The PDK used here is ASAP7 with modified .lib files: the timing, capacitance and power values were changed, while the .lef, .gds and wire RC files are unchanged. All results below are for the modified .lib, and differ from what the original PDK gives.

$ cat config.mk
export PLATFORM = asap7
export DESIGN_NAME = load_store_unit
export DESIGN_NICKNAME = d
export VERILOG_FILES = /design/src/rtl/load_store_unit.sv
export SDC_FILE = /design/constraint.sdc
export NUM_CORES = 1
export LEC_CHECK = 0
export ABC_CLOCK_PERIOD_IN_PS = 275
export BC_NLDM_LIB_FILES = /design/modified/asap7sc7p5t_AO_RVT_FF_nldm_211120.lib /design/modified/asap7sc7p5t_INVBUF_RVT_FF_nldm_220122.lib /design/modified/asap7sc7p5t_OA_RVT_FF_nldm_211120.lib /design/modified/asap7sc7p5t_SIMPLE_RVT_FF_nldm_211120.lib /design/modified/asap7sc7p5t_SEQ_RVT_FF_nldm_220123.lib
export BUFFER_PORTS_ARGS = -buffer_cell BUFx2_ASAP7_75t_R
export CAP_MARGIN = 20
export CORE_AREA = 1 1 16.2 16.4
export CORNER = BC
export CTS_CLUSTER_SIZE = 10
export DETAILED_ROUTE_END_ITERATION = 10
export DIE_AREA = 0 0 17.2 17.4
export PLACE_DENSITY = 0.56
export SETUP_SLACK_MARGIN = 5.0
export SLEW_MARGIN = 20
export SYNTH_ARGS = -nofsm -noshare
export SYNTH_HDL_FRONTEND = slang
export SYNTH_SLANG_ARGS = --single-unit
$ cat constraint.sdc
# times in ps, capacitances in fF
create_clock -name clk -period 275 [get_ports clk]
set_input_delay 13.75 -clock clk [delete_from_list [all_inputs] [get_ports clk]]
set_output_delay 13.75 -clock clk [all_outputs]
set_load 0.5 [all_outputs]
$ cat src/rtl/load_store_unit.sv
// load_store_unit
//   Bridges CPU load/store requests onto a word-wide, byte-addressed data
//   memory. One request is in flight at a time. Sub-word stores become
//   read-modify-write sequences. Load data is lane-selected and extended.
//   Misaligned, out-of-range and illegal-funct3 requests are answered with
//   an error and never touch memory.
//
// Ports
//   clk, rst_n       clock; synchronous active-low reset
//   req_*            request handshake (valid/ready), we, funct3, addr, wdata
//   rsp_*            one-cycle response pulse with load data and error flag
//   mem_*            word-aligned memory strobes, address, write data;
//                    mem_rdata_ip is valid the cycle after mem_ren_op
module load_store_unit #(
    parameter int unsigned MEM_BYTES = 512
) (
    input  logic        clk,
    input  logic        rst_n,
    input  logic        req_valid_ip,
    output logic        req_ready_op,
    input  logic        req_we_ip,
    input  logic [2:0]  req_funct3_ip,
    input  logic [31:0] req_addr_ip,
    input  logic [31:0] req_wdata_ip,
    output logic        rsp_valid_op,
    output logic [31:0] rsp_rdata_op,
    output logic        rsp_err_op,
    output logic        mem_ren_op,
    output logic        mem_wren_op,
    output logic [31:0] mem_addr_op,
    output logic [31:0] mem_wdata_op,
    input  logic [31:0] mem_rdata_ip
);

    typedef enum logic [2:0] {S_IDLE, S_RD, S_DATA, S_WR, S_ERR} state_e;

    state_e      state_q;
    logic        we_q;
    logic [2:0]  f3_q;
    logic [31:0] addr_q;
    logic [31:0] wword_q;   // store data at accept, merged word after DATA

    // ---------------- request classification ----------------
    logic f3_ok, misaligned, out_of_range, req_bad, req_is_sw;

    always_comb begin
        if (req_we_ip)
            f3_ok = (req_funct3_ip == 3'b000) || (req_funct3_ip == 3'b001) ||
                    (req_funct3_ip == 3'b010);
        else
            f3_ok = (req_funct3_ip == 3'b000) || (req_funct3_ip == 3'b001) ||
                    (req_funct3_ip == 3'b010) || (req_funct3_ip == 3'b100) ||
                    (req_funct3_ip == 3'b101);
        // funct3[1:0] encodes width for every legal code: 00 B, 01 H, 10 W
        misaligned   = ((req_funct3_ip[1:0] == 2'b01) && req_addr_ip[0]) ||
                       ((req_funct3_ip[1:0] == 2'b10) && (req_addr_ip[1:0] != 2'b00));
        out_of_range = (req_addr_ip >= 32'(MEM_BYTES));
        req_bad      = !f3_ok || misaligned || out_of_range;
        req_is_sw    = req_we_ip && (req_funct3_ip == 3'b010);
    end

    // ---------------- load lane select / extend ----------------
    logic [7:0]  lane_b;
    logic [15:0] lane_h;
    logic [31:0] load_ext;

    always_comb begin
        case (addr_q[1:0])
            2'd0:    lane_b = mem_rdata_ip[7:0];
            2'd1:    lane_b = mem_rdata_ip[15:8];
            2'd2:    lane_b = mem_rdata_ip[23:16];
            default: lane_b = mem_rdata_ip[31:24];
        endcase
        lane_h = addr_q[1] ? mem_rdata_ip[31:16] : mem_rdata_ip[15:0];
        case (f3_q)
            3'b000:  load_ext = {{24{lane_b[7]}}, lane_b};
            3'b100:  load_ext = {24'd0, lane_b};
            3'b001:  load_ext = {{16{lane_h[15]}}, lane_h};
            3'b101:  load_ext = {16'd0, lane_h};
            default: load_ext = mem_rdata_ip;
        endcase
    end

    // ---------------- sub-word store merge ----------------
    logic [31:0] merged;

    always_comb begin
        merged = mem_rdata_ip;
        if (f3_q[1:0] == 2'b00)
            merged[{addr_q[1:0], 3'b000} +: 8] = wword_q[7:0];
        else
            merged[{addr_q[1], 4'b0000} +: 16] = wword_q[15:0];
    end

    // ---------------- state and latched fields ----------------
    always_ff @(posedge clk) begin
        if (!rst_n) begin
            state_q <= S_IDLE;
            we_q    <= 1'b0;
            f3_q    <= 3'b000;
            addr_q  <= 32'd0;
            wword_q <= 32'd0;
        end else begin
            case (state_q)
                S_IDLE: begin
                    if (req_valid_ip) begin
                        we_q    <= req_we_ip;
                        f3_q    <= req_funct3_ip;
                        addr_q  <= req_addr_ip;
                        wword_q <= req_wdata_ip;
                        if (req_bad)        state_q <= S_ERR;
                        else if (req_is_sw) state_q <= S_WR;
                        else                state_q <= S_RD;
                    end
                end
                S_RD:   state_q <= S_DATA;
                S_DATA: begin
                    if (we_q) begin
                        wword_q <= merged;
                        state_q <= S_WR;
                    end else begin
                        state_q <= S_IDLE;
                    end
                end
                default: state_q <= S_IDLE;   // WR, ERR
            endcase
        end
    end

    // ---------------- Moore outputs ----------------
    logic load_rsp;
    assign load_rsp     = (state_q == S_DATA) && !we_q;

    assign req_ready_op = (state_q == S_IDLE);
    assign rsp_valid_op = load_rsp || (state_q == S_WR) || (state_q == S_ERR);
    assign rsp_err_op   = (state_q == S_ERR);
    assign rsp_rdata_op = load_rsp ? load_ext : 32'd0;
    // strobes gated by reset so an interrupted transaction never writes
    assign mem_ren_op   = rst_n && (state_q == S_RD);
    assign mem_wren_op  = rst_n && (state_q == S_WR);
    assign mem_addr_op  = {addr_q[31:2], 2'b00};
    assign mem_wdata_op = wword_q;

endmodule
$ cat asap7_excerpts/config.mk
# From asap7/config.mk (excerpt)
# The design's config.mk overrides what is set with ?=.
export DONT_USE_CELLS          = *x1p*_ASAP7* *xp*_ASAP7*
export DONT_USE_CELLS          += SDF* ICG*
export MIN_ROUTING_LAYER       ?= M2
export MIN_CLK_ROUTING_LAYER   ?= M4
export MAX_ROUTING_LAYER       ?= M7
$ cat asap7_excerpts/tech.lef
# From asap7/lef/asap7_tech_1x_201209.lef (excerpt)
LAYER M1
  TYPE ROUTING ;
  DIRECTION VERTICAL ;
  PITCH 0.036 ;
  WIDTH 0.018 ;
END M1
LAYER M2
  TYPE ROUTING ;
  DIRECTION HORIZONTAL ;
  WIDTH 0.018 ;
  PITCH 0.045 0.036 ;
END M2
LAYER M3
  TYPE ROUTING ;
  DIRECTION VERTICAL ;
  PITCH 0.036 ;
  WIDTH 0.018 ;
END M3
LAYER M4
  TYPE ROUTING ;
  DIRECTION HORIZONTAL ;
  PITCH 0.048 ;
  WIDTH 0.024 ;
END M4
LAYER M5
  TYPE ROUTING ;
  DIRECTION VERTICAL ;
  PITCH 0.048 ;
  WIDTH 0.024 ;
END M5
LAYER M6
  TYPE ROUTING ;
  DIRECTION HORIZONTAL ;
  PITCH 0.064 ;
  WIDTH 0.032 ;
END M6
LAYER M7
  TYPE ROUTING ;
  DIRECTION VERTICAL ;
  PITCH 0.064 ;
  WIDTH 0.032 ;
  TYPE ROUTING ;
  DIRECTION VERTICAL ;
END M7
# From asap7/lef/asap7sc7p5t_28_R_1x_220121a.lef (excerpt)
SITE asap7sc7p5t
  CLASS CORE ;
  SIZE 0.054 BY 0.270 ;
END asap7sc7p5t
$ cat asap7_excerpts/setRC.tcl
# From asap7/setRC.tcl (excerpt)
# kohm/um and fF/um, for estimates until the routed wires are extracted.
set_layer_rc -layer M2 -resistance 4.62311E-02 -capacitance 1.84542E-01
set_layer_rc -layer M3 -resistance 3.63251E-02 -capacitance 1.53955E-01
set_layer_rc -layer M4 -resistance 2.03083E-02 -capacitance 1.89434E-01
set_layer_rc -layer M5 -resistance 1.93005E-02 -capacitance 1.71593E-01
set_layer_rc -layer M6 -resistance 1.18619E-02 -capacitance 1.76146E-01
set_layer_rc -layer M7 -resistance 1.25311E-02 -capacitance 1.47030E-01
set_wire_rc -signal -resistance 3.23151E-02 -capacitance 1.73323E-01
set_wire_rc -clock -resistance 5.13971E-02 -capacitance 1.44549E-01
$ cat asap7_excerpts/modified/cells.lib
/* modified .lib (not the original values) */
/* Excerpt of the modified library that the flow read. Cells: for some kinds of gate, the type with
   the most total area after synthesis. Some cells of the worst setup path after layout are
   included. Delay tables are given for some arcs of that path, cut to the rows and columns near its
   slews and loads. Where several tables fit an arc's edges, the slowest sets its delay; tables that
   set no delay on this path are left out. The other tables are samples, cut to their first index
   points. Units and nominal conditions, the same in each file, are given once. Everything else is
   left out. */
/* /design/modified/asap7sc7p5t_AO_RVT_FF_nldm_211120.lib (modified) */
library (asap7sc7p5t_AO_RVT_FF_nldm_211120) {
  delay_model : table_lookup;
  capacitive_load_unit (1,ff);
  leakage_power_unit : "1pW";
  time_unit : "1ps";
  voltage_unit : "1V";
  nom_voltage : 0.77;
  lu_table_template (delay_template_7x7_x1) {
    variable_1 : input_net_transition;
    variable_2 : total_output_net_capacitance;
  }
  power_lut_template (power_template_7x7_x1) {
    variable_1 : input_transition_time;
    variable_2 : total_output_net_capacitance;
  }
  cell (AO21x1_ASAP7_75t_R) {
    area : 0.08748;
    leakage_power () {
      value : 74.6337;
    }
    pin (Y) {
      direction : output;
      function : "(A1 * A2) + (B)";
      max_capacitance : 46.08;
      internal_power () {
        related_pin : "B";
        when : "(!A1 * !A2)";
        rise_power (power_template_7x7_x1) {
          index_1 ("5, 10");
          index_2 ("0.72, 1.44, 2.88");
          values ( \
            "0.107124, 0.112164, 0.116534", \
            "0.101981, 0.106127, 0.110651" \
          );
        }
      }
    }
    pin (A1) {
      direction : input;
      capacitance : 0.601408;
    }
    pin (A2) {
      direction : input;
      capacitance : 0.615148;
    }
    pin (B) {
      direction : input;
      capacitance : 0.615429;
    }
  }
  cell (AO32x1_ASAP7_75t_R) {
    area : 0.11664;
    pin (Y) {
      direction : output;
      function : "(A1 * A2 * A3) + (B1 * B2)";
      max_capacitance : 46.08;
      timing () {
        related_pin : "B1";
        timing_sense : positive_unate;
        timing_type : combinational;
        when : "(A1 * A2 * !A3 * B2)";
        cell_fall (delay_template_7x7_x1) {
          index_1 ("5, 10");
          index_2 ("1.44, 2.88, 5.76");
          values ( \
            "16.9217, 19.9662, 25.3115", \
            "17.9066, 20.9372, 26.2929" \
          );
        }
      }
    }
    pin (A1) {
      direction : input;
      capacitance : 0.539255;
    }
    pin (A2) {
      direction : input;
      capacitance : 0.455645;
    }
    pin (A3) {
      direction : input;
      capacitance : 0.501925;
    }
    pin (B1) {
      direction : input;
      capacitance : 0.471332;
    }
    pin (B2) {
      direction : input;
      capacitance : 0.429796;
    }
  }
}
/* /design/modified/asap7sc7p5t_INVBUF_RVT_FF_nldm_220122.lib (modified) */
library (asap7sc7p5t_INVBUF_RVT_FF_nldm_211120) {
  lu_table_template (delay_template_7x7_x1) {
    variable_1 : input_net_transition;
    variable_2 : total_output_net_capacitance;
  }
  cell (BUFx2_ASAP7_75t_R) {
    area : 0.0729;
    leakage_power () {
      value : 152.213;
    }
    pin (Y) {
      direction : output;
      function : "A";
      max_capacitance : 92.16;
    }
    pin (A) {
      direction : input;
      capacitance : 0.478945;
    }
  }
  cell (BUFx3_ASAP7_75t_R) {
    area : 0.08748;
    pin (Y) {
      direction : output;
      function : "A";
      max_capacitance : 92.16;
      timing () {
        related_pin : "A";
        timing_sense : positive_unate;
        timing_type : combinational;
        cell_fall (delay_template_7x7_x1) {
          index_1 ("5, 10, 20");
          index_2 ("23.04, 46.08");
          values ( \
            "25.8196, 41.0319", \
            "27.1999, 42.4191", \
            "29.8273, 45.0304" \
          );
        }
      }
    }
    pin (A) {
      direction : input;
      capacitance : 0.575616;
    }
  }
  cell (INVx1_ASAP7_75t_R) {
    area : 0.04374;
    leakage_power () {
      value : 37.8348;
    }
    pin (Y) {
      direction : output;
      function : "!A";
      max_capacitance : 46.08;
      timing () {
        related_pin : "A";
        timing_sense : negative_unate;
        timing_type : combinational;
        cell_rise (delay_template_7x7_x1) {
          index_1 ("5, 10");
          index_2 ("0.72, 1.44");
          values ( \
            "4.11845, 5.68443", \
            "5.29046, 7.01793" \
          );
        }
      }
    }
    pin (A) {
      direction : input;
      capacitance : 0.546973;
    }
  }
}
/* /design/modified/asap7sc7p5t_OA_RVT_FF_nldm_211120.lib (modified) */
library (asap7sc7p5t_OA_RVT_FF_nldm_211120) {
  lu_table_template (delay_template_7x7_x1) {
    variable_1 : input_net_transition;
    variable_2 : total_output_net_capacitance;
  }
  power_lut_template (power_template_7x7_x1) {
    variable_1 : input_transition_time;
    variable_2 : total_output_net_capacitance;
  }
  cell (OA211x2_ASAP7_75t_R) {
    area : 0.11664;
    leakage_power () {
      value : 117.561;
    }
    pin (Y) {
      direction : output;
      function : "(A1 * B * C) + (A2 * B * C)";
      max_capacitance : 92.16;
      timing () {
        related_pin : "A2";
        timing_sense : positive_unate;
        timing_type : combinational;
        cell_fall (delay_template_7x7_x1) {
          index_1 ("5, 10");
          index_2 ("1.44, 2.88, 5.76, 11.52, 23.04");
          values ( \
            "17.1417, 19.2955, 22.7957, 28.7282, 39.5011", \
            "18.1393, 20.2846, 23.7894, 29.7316, 40.5089" \
          );
        }
      }
      internal_power () {
        related_pin : "C";
        when : "(!A1 * A2 * B)";
        rise_power (power_template_7x7_x1) {
          index_1 ("5, 10");
          index_2 ("1.44, 2.88");
          values ( \
            "0.232196, 0.238266", \
            "0.230043, 0.235908" \
          );
        }
      }
    }
    pin (A1) {
      direction : input;
      capacitance : 0.557401;
    }
    pin (A2) {
      direction : input;
      capacitance : 0.587532;
    }
    pin (B) {
      direction : input;
      capacitance : 0.450128;
    }
    pin (C) {
      direction : input;
      capacitance : 0.460679;
    }
  }
}
/* /design/modified/asap7sc7p5t_SIMPLE_RVT_FF_nldm_211120.lib (modified) */
library (asap7sc7p5t_SIMPLE_RVT_FF_nldm_250407) {
  lu_table_template (delay_template_7x7) {
    variable_1 : input_net_transition;
    variable_2 : total_output_net_capacitance;
  }
  cell (AND2x4_ASAP7_75t_R) {
    area : 0.1458;
    pin (Y) {
      direction : output;
      function : "(A * B)";
      max_capacitance : 184.32;
      timing () {
        related_pin : "A";
        timing_sense : positive_unate;
        timing_type : combinational;
        cell_fall (delay_template_7x7) {
          index_1 ("40, 80, 160");
          index_2 ("2.88, 5.76, 11.52");
          values ( \
            "24.3851, 26.717, 30.6194", \
            "31.6507, 34.1595, 38.2088", \
            "42.1479, 44.9063, 49.266" \
          );
        }
      }
    }
    pin (A) {
      direction : input;
      capacitance : 0.834935;
    }
    pin (B) {
      direction : input;
      capacitance : 0.804602;
    }
  }
  cell (AND3x1_ASAP7_75t_R) {
    area : 0.08748;
    cell_leakage_power : 110.265;
    leakage_power () {
      value : 110.265;
    }
    pin (Y) {
      direction : output;
      function : "(A * B * C)";
      max_capacitance : 46.08;
    }
    pin (A) {
      direction : input;
      capacitance : 0.483458;
    }
    pin (B) {
      direction : input;
      capacitance : 0.453211;
    }
    pin (C) {
      direction : input;
      capacitance : 0.477609;
    }
  }
  cell (NAND2x1_ASAP7_75t_R) {
    area : 0.08748;
    cell_leakage_power : 77.4042;
    leakage_power () {
      value : 77.4042;
    }
    pin (Y) {
      direction : output;
      function : "(!A) + (!B)";
      max_capacitance : 46.08;
      timing () {
        related_pin : "A";
        timing_sense : negative_unate;
        timing_type : combinational;
        cell_rise (delay_template_7x7) {
          index_1 ("5, 10");
          index_2 ("0.72, 1.44");
          values ( \
            "5.11826, 6.43975", \
            "6.20003, 7.52941" \
          );
        }
      }
    }
    pin (A) {
      direction : input;
      capacitance : 1.1653;
    }
    pin (B) {
      direction : input;
      capacitance : 1.16699;
    }
  }
  cell (NOR2x1_ASAP7_75t_R) {
    area : 0.08748;
    cell_leakage_power : 72.0205;
    leakage_power () {
      value : 72.0205;
    }
    pin (Y) {
      direction : output;
      function : "(!A * !B)";
      max_capacitance : 46.08;
      timing () {
        related_pin : "A";
        timing_sense : negative_unate;
        timing_type : combinational;
        cell_rise (delay_template_7x7) {
          index_1 ("5, 10");
          index_2 ("0.72, 1.44, 2.88");
          values ( \
            "5.4229, 6.93272, 9.88574", \
            "6.39697, 7.95498, 10.9228" \
          );
        }
      }
    }
    pin (A) {
      direction : input;
      capacitance : 1.02407;
    }
    pin (B) {
      direction : input;
      capacitance : 1.03794;
    }
  }
  cell (OR2x2_ASAP7_75t_R) {
    area : 0.08748;
    cell_leakage_power : 132.431;
    leakage_power () {
      value : 132.431;
    }
    pin (Y) {
      direction : output;
      function : "(A) + (B)";
      max_capacitance : 92.16;
      timing () {
        related_pin : "A";
        timing_sense : positive_unate;
        timing_type : combinational;
        cell_rise (delay_template_7x7) {
          index_1 ("5, 10");
          index_2 ("1.44, 2.88");
          values ( \
            "7.7132, 8.98506", \
            "8.55598, 9.82454" \
          );
        }
      }
    }
    pin (A) {
      direction : input;
      capacitance : 0.533931;
    }
    pin (B) {
      direction : input;
      capacitance : 0.531999;
    }
  }
  cell (TIELOx1_ASAP7_75t_R) {
    area : 0.04374;
    cell_leakage_power : 1.77316;
    leakage_power () {
      value : 1.77316;
    }
    pin (L) {
      direction : output;
      function : "0";
    }
  }
}
/* /design/modified/asap7sc7p5t_SEQ_RVT_FF_nldm_220123.lib (modified) */
library (asap7sc7p5t_SEQ_RVT_FF_nldm_220123) {
  lu_table_template (delay_template_7x7) {
    variable_1 : input_net_transition;
    variable_2 : total_output_net_capacitance;
  }
  power_lut_template (passive_power_template_7x1) {
    variable_1 : input_transition_time;
  }
  cell (DFFHQNx1_ASAP7_75t_R) {
    area : 0.2916;
    leakage_power () {
      value : 125.079;
    }
    pin (QN) {
      direction : output;
      function : "IQN";
      max_capacitance : 46.08;
      timing () {
        related_pin : "CLK";
        timing_sense : non_unate;
        timing_type : rising_edge;
        cell_fall (delay_template_7x7) {
          index_1 ("10, 20");
          index_2 ("2.88, 5.76, 11.52");
          values ( \
            "27.1499, 32.731, 42.0316", \
            "28.8571, 34.4401, 43.7598" \
          );
        }
      }
    }
    pin (CLK) {
      direction : input;
      capacitance : 0.480249;
      internal_power () {
        when : "(!D * !QN)";
        fall_power (passive_power_template_7x1) {
          index_1 ("5, 10, 20");
          values ( \
            "0.678842, 0.673363, 0.668486" \
          );
        }
      }
    }
    pin (D) {
      direction : input;
      capacitance : 0.571642;
    }
    ff (IQN,IQNN) {
      clocked_on : "CLK";
      next_state : "!D";
    }
  }
}
# results with the modified .lib
==> Yosys cells after proc, flatten, opt, wreduce, memory -nomap -nowiden <==
Cells that the tools add are included.
{ "op_classes": {"n_reduce_logical": 26, "n_eq_ne": 17, "muxes": 16, "n_shift": 4, "n_addsub": 2, "n_lt_le_gt_ge": 1} }
{ "op_table": {"columns": ["operator", "n"], "rows": [
  ["2-to-1 mux 32 bit", 4],
  ["one-hot mux 32 bit (4 select lines)", 1],
  ["bitwise mux 32 bit", 2],
  ["one-hot mux 32 bit (2 select lines)", 1],
  [">= comparator 32 x 10 -> 1 bit, second input constant", 1],
  ["variable shift 16 x 7 -> 32 bit, first input constant", 1],
  ["variable shift 8 x 7 -> 32 bit, first input constant", 1],
  ["indexed part select 16 x 7 -> 32 bit", 1],
  ["indexed part select 8 x 7 -> 32 bit", 1],
  ["one-hot mux 8 bit (3 select lines)", 1],
  ["2-to-1 mux 16 bit", 1],
  ["equality test 3 bit, second input constant", 5],
  ["negation 5 -> 7 bit", 2],
  ["equality test 3 x 1 -> 1 bit, second input constant", 3],
  ["equality test 3 x 2 -> 1 bit, second input constant", 3],
  ["zero test 3 bit", 3],
  ["logical OR 1 bit", 9],
  ["one-hot mux 3 bit (3 select lines)", 1],
  ["logical AND 1 bit", 6],
  ["2-to-1 mux 3 bit", 2],
  ["equality test 2 x 1 -> 1 bit, second input constant", 2],
  ["equality test 2 bit, second input constant", 2],
  ["zero test 2 bit", 2],
  ["2-to-1 mux 2 bit", 2],
  ["6 further kinds", 9]
]} }
{ "word_totals": {"wordCells": 71, "input_bits": 103, "reg_bits": 71, "output_inout_bits": 101} }

==> Depth between registers and ports, before layout <==
{ "depth": {"depth_word": 12, "mapped_depth": 9, "depth_no_buf": 5} }

==> Worst setup path after synthesis <==
Ideal clock, no wire load.
{ "synth_timing": {"path_type": "register to output", "from": "reg f3_q[0]", "to": "out rsp_rdata_op[21]", "slack_ps": 129.6, "path_buffers": 2, "required_ps": 261.2, "arrival_ps": 131.7, "stages_incl_launch_ff": 8, "path_cell_list": "DFFHQNx1 -> BUFx6f -> AND2x4 -> OA211x2 -> AO32x1 -> OA211x2 -> BUFx6f -> AO21x2"} }
{ "synth_between": {"elab_chain_len": 3, "elab_cells_between_ends": 6, "cone_classes": "eq/ne (3); mux (2); reduce/logical (1)"} }
{ "synth_lines": {"columns": ["item", "line", "rtl"], "rows": [
  ["start: declaration", "39", "logic [2:0] f3_q;"],
  ["start signal: assignment", "108", "f3_q <= req_funct3_ip;"],
  ["equality test 3 bit, or another cell as far along", "75", "case (f3_q)"],
  ["one-hot mux 32 bit (4 select lines) *", "75", null],
  ["2-to-1 mux 32 bit *", "137", "assign rsp_rdata_op = load_rsp ? load_ext : 32'd0;"],
  ["end: declaration", "26", "output logic [31:0] rsp_rdata_op,"]
]} }
Every way passes the cells marked *; elsewhere a longest branch is shown, timed or not.

==> Worst setup path in the final report <==
{ "layout_timing": {"from": "reg addr_q[1]", "to": "out rsp_rdata_op[25]"} }
{ "layout_between": {"elab_chain_len": 4, "elab_cells_between_ends": 7, "cone_classes": "eq/ne (2); mux (4); reduce/logical (1)"} }
{ "layout_lines": {"columns": ["item", "line", "rtl"], "rows": [
  ["start: declaration", "40", "logic [31:0] addr_q;"],
  ["start signal: assignment", "109", "addr_q <= req_addr_ip;"],
  ["equality test 2 bit, or another cell as far along", "68", "case (addr_q[1:0])"],
  ["one-hot mux 8 bit (3 select lines)", "68", null],
  ["one-hot mux 32 bit (4 select lines) *", "75", null],
  ["2-to-1 mux 32 bit *", "137", null]
]} }
Marks and branches as above.

==> Cells and area after synthesis, for the excerpt's cell types <==
{ "synth_cells_by_type": {"columns": ["cell_type", "n", "total_area_um2"], "rows": [
  ["DFFHQNx1", 71, 20.704],
  ["OA211x2", 58, 6.765],
  ["AO21x1", 62, 5.424],
  ["BUFx2", 65, 4.738],
  ["OR2x2", 37, 3.237],
  ["INVx1", 72, 3.149],
  ["AND3x1", 33, 2.887],
  ["NAND2x1", 17, 1.487],
  ["NOR2x1", 14, 1.225],
  ["AO32x1", 9, 1.050],
  ["AND2x4", 4, 0.583],
  ["BUFx3", 5, 0.437],
  ["TIELOx1", 1, 0.044],
  ["other types (17)", 141, 16.169],
  ["total", 589, 67.899]
]} }

==> Worst setup path after layout, arc by arc <==
Extracted parasitics: loads include the wires, and delays are computed at the effective capacitance, not at the whole load.
{ "layout_launch": {"path_type": "register to output", "launch_clock_arrival_ps": 39.0} }
{ "layout_path_arcs": {"columns": ["cell_type", "pins", "edges", "wire_delay_in_ps", "input_slew_ps", "fanout", "output_load_fF", "arc_delay_ps", "t_out_ps"], "rows": [
  ["DFFHQNx1", "CLK->QN", "rise->fall", 0.0, 15.3, 4, 3.60, 29.4, 68.4],
  ["BUFx3", "A->Y", "fall->fall", 0.1, 18.3, 33, 24.95, 25.4, 93.9],
  ["AND2x4", "A->Y", "fall->fall", 1.5, 43.3, 3, 2.04, 24.3, 119.7],
  ["OA211x2", "A2->Y", "fall->fall", 0.1, 7.2, 1, 0.61, 16.3, 136.1],
  ["AO32x1", "B1->Y", "fall->fall", 0.0, 7.0, 2, 1.63, 17.7, 153.8],
  ["OA211x2", "A2->Y", "fall->fall", 0.2, 10.0, 16, 12.32, 28.6, 182.5],
  ["AO21x2", "B->Y", "fall->fall", 3.5, 33.2, 1, 0.62, 16.7, 202.7],
  ["BUFx2", "A->Y", "fall->fall", 0.1, 4.9, 1, 0.64, 10.3, 213.1]
]} }
{ "layout_path_end": {"arrival_ps": 213.1, "required_ps": 261.2, "slack_ps": 48.1} }

# results with the modified .lib
==> out/results.ini <==
[detailed_routing]
via_per_inst=6.94
drt_wl_total_microns=2170
drt_iter0_drc=196
drcViolationCount=0
num_vias=6306
dr.pass1.iters=4
final_antenna_net_count=0
avgRoutedWirePerCell_microns=2.39

[synth]
synthTopCellsByArea=DFFHQNx1 30%, OA211x2 10%, OA21x2 8.7%
ys_seq_area_share_pct=30.5
synth_comb_area_leader=compound AO/OA/AOI/OAI gates
synth_cell_types=30
synth_most_common_cell=INVx1
synth_top_area_share_pct=30.5
yosys.area.top_type=DFFHQNx1
synth_fa_ha_area_share_pct=0
synth-compound-area-share_pct=37.9
syn_avg_cell_area_sq_um=0.115
yosys_warnings=1
synth_ff_type=DFFHQNx1
synth-xor-area-share_pct=0
syn-instance-count=589
synth_common_cells=72 x INVx1, 71 x DFFHQNx1, 65 x BUFx2
yosys.area_share.simple_pct=17.4
yosys_register_bits=71
netlist_area_sq_um=67.9
ys_async_sr_fraction_pct=0

[sta]
drv_slew=0
finalCriticalPeriod_ps=227
setup_viol=0
relSlewSlack_pct=59.0
rsz0062_at_grt=false
fin_crit_sh_pct=82.5
clock.fmax_ghz=4.41
fin_tns_setup_ps=0
fin_skew_ps=1.97
finalHoldViolations=0
worst_pin_slew_ps=131

[worst_setup_path]
critPathMaxStageDelay_ps=29
cpMaxStageDelayCell=DFFHQNx1
timing.critical_path.required_ps=261
crit_buf_inv=2
worstPathCellList=BUFx3 -> AND2x4 -> OA211x2 -> AO32x1 -> OA211x2 -> AO21x2 -> BUFx2
arrival_ps=213
critPathMaxFanout=33
crit_path_start_kind=register
crit_top_cell=OA211x2
end_kind=primary output
path_class=reg2out
critical_path.top_delay_family=compound AO/OA/AOI/OAI gates

[floorplanning]
placementRows=56
ios=204
dieArea_sq_um=299
coreArea_sq_um=229
die_w_microns=17.2
start_util_pct=29.6
die_h_microns=17.4

[power]
total_power_uw=849
power.leakage_nw=67.9
power.density_nw_per_um2=9880
peakVddDrop_v=0.00240

[clocking]
htreeDepth=3
numCtsBuffers=9
path_clk_slew_ps=15
cts.sinks=71
clockBufferDepth=2
clk_latency_ps=39
cts_root_buf=BUFx4
cts_tree=done

[outcome]
outcome=completed

[placed_design]
dp_hpwl_microns=1650
gp_congestion=0.623
io_buffer_count=201

[global_route]
gr-usage-all-layers_pct=8.52
grt_pass1_vias=5825
grt_max_degree=51
grt_pass1_wl_microns=3180
grt-ovfl-total=0

[final_layout]
nets=895
drive_gt1_share_pct=59.9
area_growth_syn_to_layout_pct=26.6
num_antenna_cells=0

[run]
drv_cap=0

[hold_path]
hold_class=in2reg

worst register-to-register path: stages (launching register included):
cell	delay (ps)
DFFHQNx1	33
AND2x2	30
NAND2x1	45
AND3x1	34
AO221x1	14
BUFx2	11
area by class of cell:
| cell class | instances | area, sq um |
|---|---|---|
| inverters | 73 | 3.21 |
| repair buffers | 270 | 19.7 |
| well taps | 112 | 3.27 |
| fillers | 1209 | 143 |
| clock buffers | 9 | 0.919 |
| flip-flops and latches | 71 | 20.7 |
| clock inverters | 6 | 0.539 |
| tie cells | 2 | 0.0875 |
| multi-input cells | 365 | 37.5 |
registers in the layout, indices dropped and copies added, names as in the netlist:
| signal | cells |
|---|---|
| state_q | 3 |
| f3_q | 3 |
| addr_q | 32 |
| we_q | 1 |
| mem_wdata_op | 32 |
stage by stage:
step | utilization (%) | worst slack [ps] | std cells | hold slack, ps | area [sq um]
6_report | 37.5 | 48.1 | 908 | 2.29 | 86.0
5_1_grt | 37.5 | 38.4 | 908 | 0.00557 | 86.0
4_1_cts | 37.2 | 46.1 | 901 | 0.0893 | 85.5
3_5_place_dp | 34.7 | 89.6 | 827 | 30.4 | 79.7
3_3_place_gp | 34.7 | 90.7 | 827 | 30.1 | 79.7
2_1_floorplan | - | 130 | 590 | 23.3 | 67.9
kinds of logic after synthesis:
family / count (synthesis)
buffers and inverters: 152
other: 1
and+or+nand+nor: 129
DFF: 71
AOI/OAI and AO/OA: 236
worst paths after layout:
path,from,endpoint,depth (start not counted),slack (ps)
worst max-delay path,addr_q[1]$_SDFFE_PN0P_,rsp_rdata_op[25],7,48
worst max register to register,state_q[2]$_SDFFE_PN0P_,mem_wdata_op[18]$_SDFFE_PN0P_,5,105
worst min register to register,mem_wdata_op[13]$_SDFFE_PN0P_,mem_wdata_op[13]$_SDFFE_PN0P_,2,30
worst min-delay path,mem_rdata_ip[20],mem_wdata_op[20]$_SDFFE_PN0P_,3,2
layer usage:
| metal | wire (microns) | global-route usage, % |
|---|---|---|
| M2 | 857 | 19.0 |
| M3 | 968 | 15.9 |
| M4 | 264 | 4.48 |
| M5 | 76 | 2.46 |
| M6 | 0 | 0 |
| M7 | 0 | 0 |
report_power, final:
part	internal, mW	switching, mW	total, mW
registers	0.392	0.0164	0.409
clock network	0.0559	0.151	0.207
logic	0.112	0.122	0.234
cells in the final DEF (no fill, tap or decap):
master    synthesis  layout
AND4x1            2       2
INVx5             0       3
INVx3             0       2
AOI21x1           3       3
OR4x1             5       5
OR5x1             2       2
AO22x1            8       8
INVx4             0       1
AND2x4            4       4
TIELOx1           1       2
OR2x2            37      37
AND3x1           33      33
OA21x2           58      58
OA211x2          58      58
OR3x1             1       1
OA22x2            7       7
AO32x1            9       9
OR3x4             1       1
AO221x1          17      17
INVx1            72      72
AO21x1           62      62
DFFHQNx1         71      71
INVx2             1       1
NAND2x1          17      17
AO221x2           4       4
BUFx3             5       3
AND2x2           12      12
NOR3x1            1       1
BUFx4             0       9
BUFx2            65     267
NOR2x1           14      14
AO21x2           10      10
what timing repair did:
action                                 CTS  global route
endpoints found under the hold margin   57             7
resized for setup                        0             0
setup buffers                            0             0
setup endpoints to repair                0             0
hold buffers                            59             7
Power figures use the tool's default switching activity.
